## src/rtl/crc_pkg.sv

```systemverilog
// rtl/crc_pkg.sv - shared CRC-8 defaults, checker state encoding and LFSR next-state function
package crc_pkg;

    localparam int         CRC_MAX_WIDTH = 32;
    localparam logic [7:0] CRC8_SEED     = 8'hD8;
    localparam logic [7:0] CRC8_TAPS     = 8'h44;

    typedef enum logic [1:0] {
        ST_IDLE    = 2'd0,
        ST_PAYLOAD = 2'd1,
        ST_CHECK   = 2'd2
    } chk_state_e;

    // One payload bit into a right-shifting LFSR of the given width.
    // The feedback lands in the top bit; tap bit i XORs feedback into bit i.
    // Generator and checker both call this so their polynomials cannot drift.
    function automatic logic [CRC_MAX_WIDTH-1:0] crc_lfsr_next(
        input logic [CRC_MAX_WIDTH-1:0] lfsr,
        input logic                     d,
        input logic [CRC_MAX_WIDTH-1:0] taps,
        input int                       width
    );
        logic [CRC_MAX_WIDTH-1:0] top_bit;
        logic [CRC_MAX_WIDTH-1:0] keep_mask;
        logic [CRC_MAX_WIDTH-1:0] nxt;
        logic                     fb;
        fb        = d ^ lfsr[0];
        top_bit   = 32'h1 << (width - 1);
        // (top_bit << 1) wraps to zero at full width, giving an all-ones mask
        keep_mask = (top_bit << 1) - 32'h1;
        nxt       = lfsr >> 1;
        if (fb) begin
            nxt = nxt ^ taps;
        end
        nxt = (nxt & ~top_bit) | (fb ? top_bit : 32'h0);
        return nxt & keep_mask;
    endfunction

endpackage

```

## src/rtl/crc_lfsr_core.sv

```systemverilog
// rtl/crc_lfsr_core.sv - CRC LFSR register with load-seed, feed-bit and shift-out controls
// Ports:
//   clk, rst      : clock, synchronous active-high reset (reloads SEED)
//   load_seed     : reload SEED (highest priority after rst)
//   feed_en/bit   : advance the CRC by one data bit
//   shift_en      : shift right with zero fill, exposing the next CRC bit at lfsr[0]
//   lfsr          : current register value
module crc_lfsr_core
    import crc_pkg::*;
#(
    parameter int               WIDTH = 8,
    parameter logic [WIDTH-1:0] SEED  = CRC8_SEED,
    parameter logic [WIDTH-1:0] TAPS  = CRC8_TAPS
) (
    input  logic             clk,
    input  logic             rst,
    input  logic             load_seed,
    input  logic             feed_en,
    input  logic             feed_bit,
    input  logic             shift_en,
    output logic [WIDTH-1:0] lfsr
);

    logic [CRC_MAX_WIDTH-1:0] feed_next;

    always_comb begin
        feed_next = crc_lfsr_next(CRC_MAX_WIDTH'(lfsr), feed_bit, CRC_MAX_WIDTH'(TAPS), WIDTH);
    end

    always_ff @(posedge clk) begin
        if (rst || load_seed) begin
            lfsr <= SEED;
        end else if (feed_en) begin
            lfsr <= feed_next[WIDTH-1:0];
        end else if (shift_en) begin
            lfsr <= lfsr >> 1;
        end
    end

endmodule

```

## config.mk

```make
export PLATFORM = ihp-sg13g2
export DESIGN_NAME = crc_lfsr_core
export DESIGN_NICKNAME = d
export VERILOG_FILES = /design/src/rtl/crc_pkg.sv /design/src/rtl/crc_lfsr_core.sv
export SDC_FILE = /design/constraint.sdc
export NUM_CORES = 1
export LEC_CHECK = 0
export ABC_AREA = 1
export ABC_CLOCK_PERIOD_IN_PS = 800
export BUFFER_PORTS_ARGS = -buffer_cell sg13g2_buf_4
export CAP_MARGIN = 20
export CORE_AREA = 18 18 81 84
export CTS_BUF_LIST = sg13g2_buf_4 sg13g2_buf_8 sg13g2_buf_16
export CTS_CLUSTER_DIAMETER = 60
export DETAILED_ROUTE_END_ITERATION = 8
export DIE_AREA = 0 0 99 102
export PLACE_DENSITY = 0.35
export SLEW_MARGIN = 25
export SYNTH_ARGS = -nofsm -noshare
export SYNTH_HDL_FRONTEND = slang
export SYNTH_SLANG_ARGS = --single-unit
export TNS_END_PERCENT = 20
```

## constraint.sdc

```tcl
create_clock -name clk -period 0.8 [get_ports clk]
set_clock_uncertainty 0.15 [all_clocks]
set_input_delay 0.04 -clock clk [delete_from_list [all_inputs] [get_ports clk]]
set_output_delay 0.04 -clock clk [all_outputs]
set_load 0.02 [all_outputs]
```

==> run metrics, run 1 <==
status=finished, violations left; failing checks=negative hold slack; WL Metal2=just over 700 um; Clock Tree Root=buf_4; CP Data Arrival Time=approximately 700 ps; Starting Density=0.1810; Initial DRT Pass Iterations=2; unrepaired setup endpoints after global routing=yes; Die Y-Extent=approximately 100 um; worst slew pin tran=around 120 ps; first-pass GRT wire length=slightly above 2000 um; startpoint type of the worst setup path=flop; WHS=-60.42 ps; Die Footprint=around 10000 um2; CP max stage delay=roughly 190 ps; max reg flops=8; worst hold-check path type=in -> reg; routed via count=approximately 330; GR Util All Layers=0.02065; Reg clk slew, reported paths=approximately 40 ps; reg2reg setup slack=roughly 8 ps; hold path endpoint=lfsr[5]$_SDFFE_PP0P_; initial antenna violation count=0; critical path class=reg -> reg; critical path endpoint category=flop; worst-case reg-to-reg path depth=5; IO buf count=13; setup violators final=0; max-fanout violation count=0; Tot Pwr=891.3 uW; Core Rows=17; DP HPWL=about 1100 um; drt drc=0; largest net degree at the start of global routing=7; Reg with most FFs=lfsr; post-DR vias/cell=4.569; Crit-path slowest cell=dfrbpq_2; Post-Route Utilization=0.2611; number of global-route vias before repair=roughly 340; Wirelength per Cell=approximately 18 um; max-slew violations=0; most frequent cells in the layout=buf_4 (16), tiehi (8), a21oi_1 (7), dfrbpq_1 (7); ant diodes=0; Top Registers=lfsr (8); H-tree depth=1; Metal4 WL=0 um; VDD IR-drop max=about 3.1 mV; grt ovf=0; core box area=around 4000 um2; sequential share of the synthesized area=0.5400; antenna-violating nets left=0; cell area power density=approximately 850 nW/um2; cell chain of the critical path=a21oi_2 -> nand2_2 -> nand2_2 -> nor2b_2 -> nor2b_1; CP max FO=4; area grow syn2layout=44.25%; hold path depth=4; Metal3 routed WL=589 um; GPL Wtd Cong=just under 0.5; Slew headroom=0.9515; Worst path most repeated cell=nand2_2; Synth Instances=45; Die Wd=99 um; Final Hold Vio Count=4; I/O pin count=14; clock buffer depth=2; DRT iter0 DRCs=15; max cap viols=0; hold_sp=load_seed; Tapcells=0; fin crit share=0.9899; Tmin final=~790 ps; fraction of layout cells with a size suffix above 1=0.3889; commonest non-fill, non-tap cell in the layout=buf_4; Post-Syn Area=725.8 um2; Seq cells post-synth=8; dpl ws=roughly 2.3 ps; reg2reg start=lfsr[0]$_SDFFE_PP0P_; clk sinks=8; Fin Setup TNS=0 ps; worst setup margin=approximately 8 ps; Worst R2R End=lfsr[2]$_SDFFE_PP0P_; Yosys cell types=16; total CTS buffers=3; Worst-Skew Late Latency=between 150 and 200 ps; Nets=79; Max Freq=between 1000 and 1500 MHz; Critical path buffers and inverters=0; Required @ worst endpoint=around 700 ps; Synth Warn #=1; Lkg Pwr=~0.19 uW; wirelength, routed=1298 um; CTS tree=built; delay-heaviest family, CP=simple AND/OR/NAND/NOR gates; mean area per synthesized cell=around 16 um2
==> routing by layer <==
layer	vias up	global-route usage	share of wire
Metal5	-	0	0
Metal4	0	0	0
Metal3	0	0.03159	0.45
Metal2	129	0.05313	0.55
Metal1	200	-	-
==> power by group <==
group          total, uW  switching (uW)  internal (uW)
sequential           550            8.92            541
combinational        102            49.7           52.0
clock                239            98.2            141
total                891             157            734
==> logic make-up (layout without fill, tap and decap cells) <==
family          count (synthesis)  after routing  share of synthesized area
flops                           8              8                     0.5400
compound gates                 13             13                     0.1700
other cells                     1              8                    0.01000
simple gates                   15             15                     0.1900
buf+inv                         8             28                    0.09000
==> cells in the mapped netlist <==
| cell | number | area (um2) |
|---|---|---|
| dfrbpq_1 | 8 | 391.9 |
| a21oi_1 | 7 | 63.50 |
| inv_1 | 5 | 27.22 |
| o21ai_1 | 5 | 45.36 |
| nand2_1 | 4 | 29.03 |
| nand3_1 | 3 | 27.22 |
| inv_2 | 2 | 14.52 |
| nor2_2 | 2 | 21.77 |
| nor2b_1 | 2 | 18.14 |
| a21oi_2 | 1 | 14.52 |
| buf_8 | 1 | 23.59 |
| nand2_2 | 1 | 10.89 |
| nand2b_2 | 1 | 14.52 |
| nor2_1 | 1 | 7.258 |
| or2_1 | 1 | 9.072 |
| tiehi | 1 | 7.258 |
==> through the flow <==
step / instances / cell area, um2 / hold WS [ps]
floorplan: 52 / 778.4 / 20.33
CTS: 71 / 1032 / -60.50
finish: 72 / 1047 / -60.42
global placement: 67 / 981.6 / 117.7
detailed placement: 67 / 981.6 / 118.3
global route: 72 / 1047 / -48.37
==> cell type report <==
type / count / area [um2]
clock inverters: 1 / 5.443
fillers: 290 / 2963
flip-flops and latches: 8 / 393.7
inverters: 7 / 43.55
multi-input cells: 28 / 268.5
repair buffers: 17 / 234.1
clock buffers: 3 / 43.55
tie cells: 8 / 58.06
==> tightest hold or removal path: cells and delay by family <==
kind | cells | cell delay (ps)
AOI/OAI and AO/OA | 2 | 70
buffers and inverters | 1 | 70
and+or+nand+nor | 1 | 40
==> worst max-delay path by stage <==
stage | to | slack (ps) | start | depth (start not counted)
global placement | lfsr[1]$_SDFFE_PP0P_ | -6 | feed_en | 5
floorplan | lfsr[2]$_SDFFE_PP0P_ | 20 | lfsr[0]$_SDFFE_PP0P_ | 6
detailed placement | lfsr[2]$_SDFFE_PP0P_ | 2 | lfsr[0]$_SDFFE_PP0P_ | 6
global route | lfsr[2]$_SDFFE_PP0P_ | -50 | lfsr[0]$_SDFFE_PP0P_ | 5
CTS | lfsr[2]$_SDFFE_PP0P_ | 4 | lfsr[0]$_SDFFE_PP0P_ | 5
finish | lfsr[2]$_SDFFE_PP0P_ | 8 | lfsr[0]$_SDFFE_PP0P_ | 5
==> what timing repair did <==
item / CTS / global route
setup buffers: 0 / 1
endpoints found under the setup margin: 1 / 2
resized for setup: 1 / 2
hold endpoints to repair: 4 / 2
pin swaps: 0 / 2
Power figures use the tool's default switching activity.
==> run 2, diff against run 1 <==
==> constraint.sdc (replaced) <==
create_clock -name clk -period 0.8 [get_ports clk]
set_clock_uncertainty 0.15 [all_clocks]
set_input_delay 0.04 -clock clk [delete_from_list [all_inputs] [get_ports clk]]
set_output_delay 0.04 -clock clk [all_outputs]
set_load 0.05 [all_outputs]
==> run 2 against run 1 <==
Against the previous run: the run still ends with negative hold slack unresolved; total power is 1.2% higher; cell count is 1.4% lower; largest cell class unchanged; maximum frequency hardly changed; clock-buffer cell count stayed put; setup slack worse by 0.74 ps; register-to-register slack hardly changed; non-clock buffer count stayed put.
==> run metrics, run 2 (synthesis gave the netlist of run 1 again) <==
status=finished, violations left; failing checks=negative hold slack; cell chain of the critical path=a21oi_2 -> nand2_2 -> nand2_1 -> nor2b_2 -> nor2b_1; Final Hold Vio Count=3 (-1); Reg clk slew, reported paths=40 ps (about the same); antenna-violating nets left=0 (unchanged); WL Metal2=677 um (-4.4%); Wirelength per Cell=18.32 um (+1.6%); unrepaired setup endpoints after global routing=yes; CP max FO=4 (unchanged); Post-Route Utilization=0.2557 (-0.005430); worst-case reg-to-reg path depth=5 (unchanged); hold path depth=3 (-1); GR Util All Layers=0.02055 (-0.0001043); DRT iter0 DRCs=18 (+3); first-pass GRT wire length=2088 um (+0.72%); routed via count=350 (+6.4%); Worst-Skew Late Latency=160 ps (about the same); WHS=-65.27 ps (-4.855 ps); fraction of layout cells with a size suffix above 1=0.3944 (+0.005477); max-slew violations=0 (unchanged); Tapcells=0 (unchanged); CP Data Arrival Time=700 ps (about the same); most frequent cells in the layout=buf_4 (16), tiehi (8), a21oi_1 (7); ant diodes=0 (unchanged); Tmin final=792.7 ps (+0.7351 ps); clk sinks=8 (unchanged); Starting Density=0.1810 (unchanged); CP max stage delay=200 ps (about the same); critical path depth=5 (unchanged); Die Y-Extent=102 um (unchanged); max reg flops=8 (unchanged); IO buf count=13 (unchanged); Lkg Pwr=0.1891 uW (+0.69%); Required @ worst endpoint=700 ps (about the same); Nets=79 (unchanged); critical path endpoint category=flop; GPL Wtd Cong=0.4581 (-6.5%); Slew headroom=0.9537 (+0.002178); Reg area=395.5 um2 (+0.46%); area grow syn2layout=41.25%; CTS tree=built; commonest non-fill, non-tap cell in the layout=buf_4; Crit-path slowest cell=dfrbpq_2; I/O pin count=14 (unchanged); Die Wd=99 um (unchanged); Clock Tree Root=buf_4; wirelength, routed=1301 um (+0.23%); grt ovf=0 (unchanged); initial antenna violation count=0 (unchanged); critical path class=reg -> reg; cell area power density=879.5 nW/um2 (+3.3%); setup violators final=0 (unchanged); top layer in use=Metal4; FILL cells=294 (+1.4%); Reg with most FFs=lfsr; total CTS buffers=3 (unchanged); Critical path buffers and inverters=0 (unchanged); Tot Pwr=901.6 uW (+1.2%); Die Footprint=10100 um2 (unchanged); Metal4 WL=10 um (+10 um); post-DR vias/cell=4.930 (+7.9%); Max Freq=1262 MHz (about the same); delay-heaviest family, CP=simple AND/OR/NAND/NOR gates; max cap viols=0 (unchanged); area used by multi-input combinational logic=264.9 um2 (-1.4%); clock buffer depth=2 (unchanged); VDD IR-drop max=2.798 mV (-10%); fin crit share=0.9908 (about the same); Metal3 routed WL=613 um (+4.1%); DP HPWL=1087 um (-1.6%); core box area=4010 um2 (unchanged); drt drc=0 (unchanged); H-tree depth=1 (unchanged); startpoint type of the worst setup path=flop; worst hold-check path type=in -> reg; Core Rows=17 (unchanged); max-fanout violation count=0 (unchanged); Top Registers=lfsr (8); largest net degree at the start of global routing=7 (unchanged); Initial DRT Pass Iterations=4 (+2); worst slew pin tran=116.1 ps (-5.461 ps); number of global-route vias before repair=382 (+12%)
run 2: cell types whose count changed in the layout (fill, tap and decap cells not counted):
cell	before	now
dfrbpq_1	7	6
nand2_1	3	4
inv_1	5	4
dfrbpq_2	1	2
buf_8	1	0
nand2_2	2	1
buf_2	0	1
run 2: path summary, 6_finish.rpt:
path | from | end | slack [ps]
max | lfsr[0]$_SDFFE_PP0P_ | lfsr[2]$_SDFFE_PP0P_ | 7
min | load_seed | lfsr[2]$_SDFFE_PP0P_ | -70
max reg2reg | lfsr[0]$_SDFFE_PP0P_ | lfsr[2]$_SDFFE_PP0P_ | 7
min reg2reg | lfsr[5]$_SDFFE_PP0P_ | lfsr[5]$_SDFFE_PP0P_ | 160
run 2: layer usage:
metal | track usage | vias up
Metal1 | - | 196
Metal4 | 0 | 0
Metal5 | 0 | -
Metal3 | 0.03567 | 4
Metal2 | 0.04748 | 150
run 2: through the flow:
stage | cells | setup slack, ps | area (um2) | setup TNS [ps] | hold WS, ps
global placement | 67 | 22.25 | 970.7 | 0 | 108.4
detailed placement | 67 | 23.31 | 970.7 | 0 | 111.1
CTS | 70 | 12.10 | 1014 | 0 | -64.17
global route | 71 | -53.36 | 1025 | -106.3 | -64.50
floorplan | 52 | -24.20 | 782.0 | -33.28 | 20.33
finish | 71 | 7.331 | 1025 | 0 | -65.27
run 2: what timing repair did:
item                       CTS  global route
hold endpoints to repair     4             3
setup buffers                0             1
gates resized for setup      0             1
setup endpoints to repair    0             2
run 2: final cells by class:
| cell class | instances | share of cell area |
|---|---|---|
| multi-input combinational | 28 | 0.2584 |
| inverter | 7 | 0.04248 |
| timing repair buffer | 17 | 0.2142 |
| clock buffer | 3 | 0.04248 |
| sequential | 8 | 0.3858 |
| tie | 8 | 0.05664 |
run 2: power by group:
| group | internal, uW | switching [uW] |
|---|---|---|
| clock network | 137 | 95.8 |
| registers | 542 | 8.93 |
| logic | 49.0 | 68.3 |
run 2: worst register-to-register path: cells and delay by family (launching register included):
family             cells  stage delay (ps)
and+or+nand+nor        4              250
DFF                    1              200
AOI/OAI and AO/OA      1               90
==> run 3, diff against run 2 <==
--- a/config.mk
+++ b/config.mk
@@ -9,11 +9,12 @@
 export ABC_CLOCK_PERIOD_IN_PS = 800
 export BUFFER_PORTS_ARGS = -buffer_cell sg13g2_buf_4
 export CAP_MARGIN = 20
-export CORE_AREA = 18 18 81 84
+export CORE_AREA = 20 20 83 86
 export CTS_BUF_LIST = sg13g2_buf_4 sg13g2_buf_8 sg13g2_buf_16
 export CTS_CLUSTER_DIAMETER = 60
 export DETAILED_ROUTE_END_ITERATION = 8
-export DIE_AREA = 0 0 99 102
+export DIE_AREA = 0 0 103 106
+export MAX_ROUTING_LAYER = Metal4
 export PLACE_DENSITY = 0.35
 export SLEW_MARGIN = 25
 export SYNTH_ARGS = -nofsm -noshare
==> run 3 against run 2 <==
Against the previous run: the run still ends with negative hold slack unresolved; clock power is essentially flat; global-route usage grew 0.75 points; critical path depth rose by 1; maximum frequency up 0.78%; combinational power increased by 4%; sequential power hardly changed; sequential cell count stayed put; clock-buffer cell count stayed put; routed wire length up 7.8%; cell count grew 4.2%; die area increased by 8.1%; critical path type unchanged; largest cell class unchanged.
==> run metrics, run 3 (synthesis gave the netlist of run 1 again) <==
hold_sp=load_seed; Die Footprint=10920 um2 (+8.1%); CP max FO=4 (unchanged); fraction of layout cells with a size suffix above 1=0.3919 (-0.002474); Final Cell Area=1052 um2 (+2.7%); unrepaired setup endpoints after global routing=yes; post-DR vias/cell=4.608 (-6.5%); worst slew pin tran=138.3 ps (+22.18 ps); Max Freq=1271 MHz (+0.78%); worst-case reg-to-reg path depth=6 (+1); VDD IR-drop max=4.257 mV (+52%); DP HPWL=1168 um (+7.4%); Clock Tree Root=buf_4; initial antenna violation count=0 (unchanged); ant diodes=0 (unchanged); clk sinks=8 (unchanged); setup violators final=0 (unchanged); Starting Density=0.1923 (+0.01131); fin crit share=0.9832 (-0.007666); max-slew violations=0 (unchanged); failing checks=negative hold slack; reg2reg start=lfsr[0]$_SDFFE_PP0P_; startpoint type of the worst setup path=flop; H-tree depth=1 (unchanged); Top Registers=lfsr (8); Worst R2R End=lfsr[2]$_SDFFE_PP0P_; Lkg Pwr=0.1729 uW (-8.5%); CP Data Arrival Time=680 ps (-20 ps); GR Util All Layers=0.02802 (+0.007472); fin cells=74 (+4.2%); Worst-Skew Late Latency=160 ps (about the same); Die Wd=103 um (+4.0%); Initial DRT Pass Iterations=2 (-2); Placed Cells incl. Taps=68 (+1.5%); Slew headroom=0.9449 (-0.008845); most frequent cells in the layout=buf_4 (16), tiehi (8), a21oi_1 (7), buf_1 (7), dfrbpq_1 (6); total CTS buffers=3 (unchanged); Die Y-Extent=106 um (+3.9%); worst hold-check path type=in -> reg; Reg clk slew, reported paths=40 ps (about the same); drt drc=0 (unchanged); GPL Wtd Cong=0.5989 (+31%); Tmin final=786.5 ps (-6.133 ps); first-pass GRT wire length=2232 um (+6.9%); WHS=-61.01 ps (+4.258 ps); max cap viols=0 (unchanged); Nets=82 (+3.8%); critical path endpoint category=flop; Required @ worst endpoint=690 ps (about the same); Placement Cell Area=976.1 um2 (+0.56%); clock buffer depth=2 (unchanged); critical path class=reg -> reg; max-fanout violation count=0 (unchanged); CTS tree=built; largest net degree at the start of global routing=8 (+1); core box area=3774 um2 (-5.9%); area grow syn2layout=45.00%; antenna-violating nets left=0 (unchanged); routed via count=341 (-2.6%); max reg flops=8 (unchanged); reg2reg setup slack=10 ps (about the same); hold path endpoint=lfsr[1]$_SDFFE_PP0P_; Wirelength per Cell=18.95 um (+3.4%); DRT iter0 DRCs=10 (-8); Reg with most FFs=lfsr; status=finished, violations left; cell area power density=858.0 nW/um2 (-2.4%); wirelength, routed=1402 um (+7.8%); I/O pin count=14 (unchanged); Tapcells=0 (unchanged); hold path depth=4 (+1); Core Rows=16 (-1); number of global-route vias before repair=372 (-2.6%); IO buf count=13 (unchanged); commonest non-fill, non-tap cell in the layout=buf_4; grt ovf=0 (unchanged); Final Hold Vio Count=2 (-1)
## run 3: cell count changes in the layout (fill, tap and decap cells not counted)
cell and delta:
buf_2 -1, nor2_2 +1, nand2_1 -1, nor2_1 -1, buf_1 +4, nand2_2 +1
## run 3: area by class of cell
type,count,area (um2)
Tie cell,8,58.06
Fill cell,272,2722
Timing Repair Buffer,20,239.5
Sequential cell,8,395.5
Clock buffer,3,43.55
Multi-Input combinational cell,28,272.2
Inverter,7,43.55
## run 3: timing repair
action,in CTS,in global routing
setup buffers,1,2
gates resized for setup,3,0
gates cloned,0,0
pin swaps,1,1
setup endpoints to repair,1,2
endpoints found under the hold margin,2,2
## run 3: worst max-delay path by stage
| stage | startpoint | slack (ps) | end | depth (start not counted) |
|---|---|---|---|---|
| floorplan | lfsr[0]$_SDFFE_PP0P_ | -20 | lfsr[2]$_SDFFE_PP0P_ | 6 |
| global placement | lfsr[0]$_SDFFE_PP0P_ | -20 | lfsr[2]$_SDFFE_PP0P_ | 5 |
| detailed placement | lfsr[0]$_SDFFE_PP0P_ | 3 | lfsr[2]$_SDFFE_PP0P_ | 5 |
| CTS | lfsr[0]$_SDFFE_PP0P_ | -2 | lfsr[2]$_SDFFE_PP0P_ | 5 |
| global route | lfsr[0]$_SDFFE_PP0P_ | -50 | lfsr[2]$_SDFFE_PP0P_ | 5 |
| finish | lfsr[0]$_SDFFE_PP0P_ | 10 | lfsr[2]$_SDFFE_PP0P_ | 6 |
## run 3: critical path, cell delays in order (launching register included)
cell and delay (ps):
dfrbpq_2 200, inv_2 30, nand2b_2 50, nand2_2 60, nand2_2 40, nor2b_2 80
nor2b_1 50
## run 3: stage by stage
stage	setup slack, ps	hold WS [ps]	utilization	setup TNS (ps)	power, uW
after floorplan	-24.20	20.33	-	-33.28	627.1
after global placement	-16.71	109.2	0.2587	-16.71	674.4
after detailed placement	2.938	111.7	0.2587	0	673.7
after CTS	-1.837	-61.26	0.2750	-1.837	914.2
after global routing	-45.51	-57.12	0.2788	-78.04	942.7
final	13.46	-61.01	0.2788	0	903.0
## run 3: where the power goes
part | internal (uW) | switching [uW]
combinational | 51.1 | 70.5
sequential | 542 | 8.46
clock | 137 | 93.3
total | 730 | 172
## run 3: per-layer routing
layer   share of wire  routed length (um)  up-vias  track usage
Metal5              0                   0        -            -
Metal1              -                   -      200            -
Metal2           0.51                 710      139      0.04874
Metal3           0.49                 686        2      0.03325
Metal4         0.0036                   5        0            0
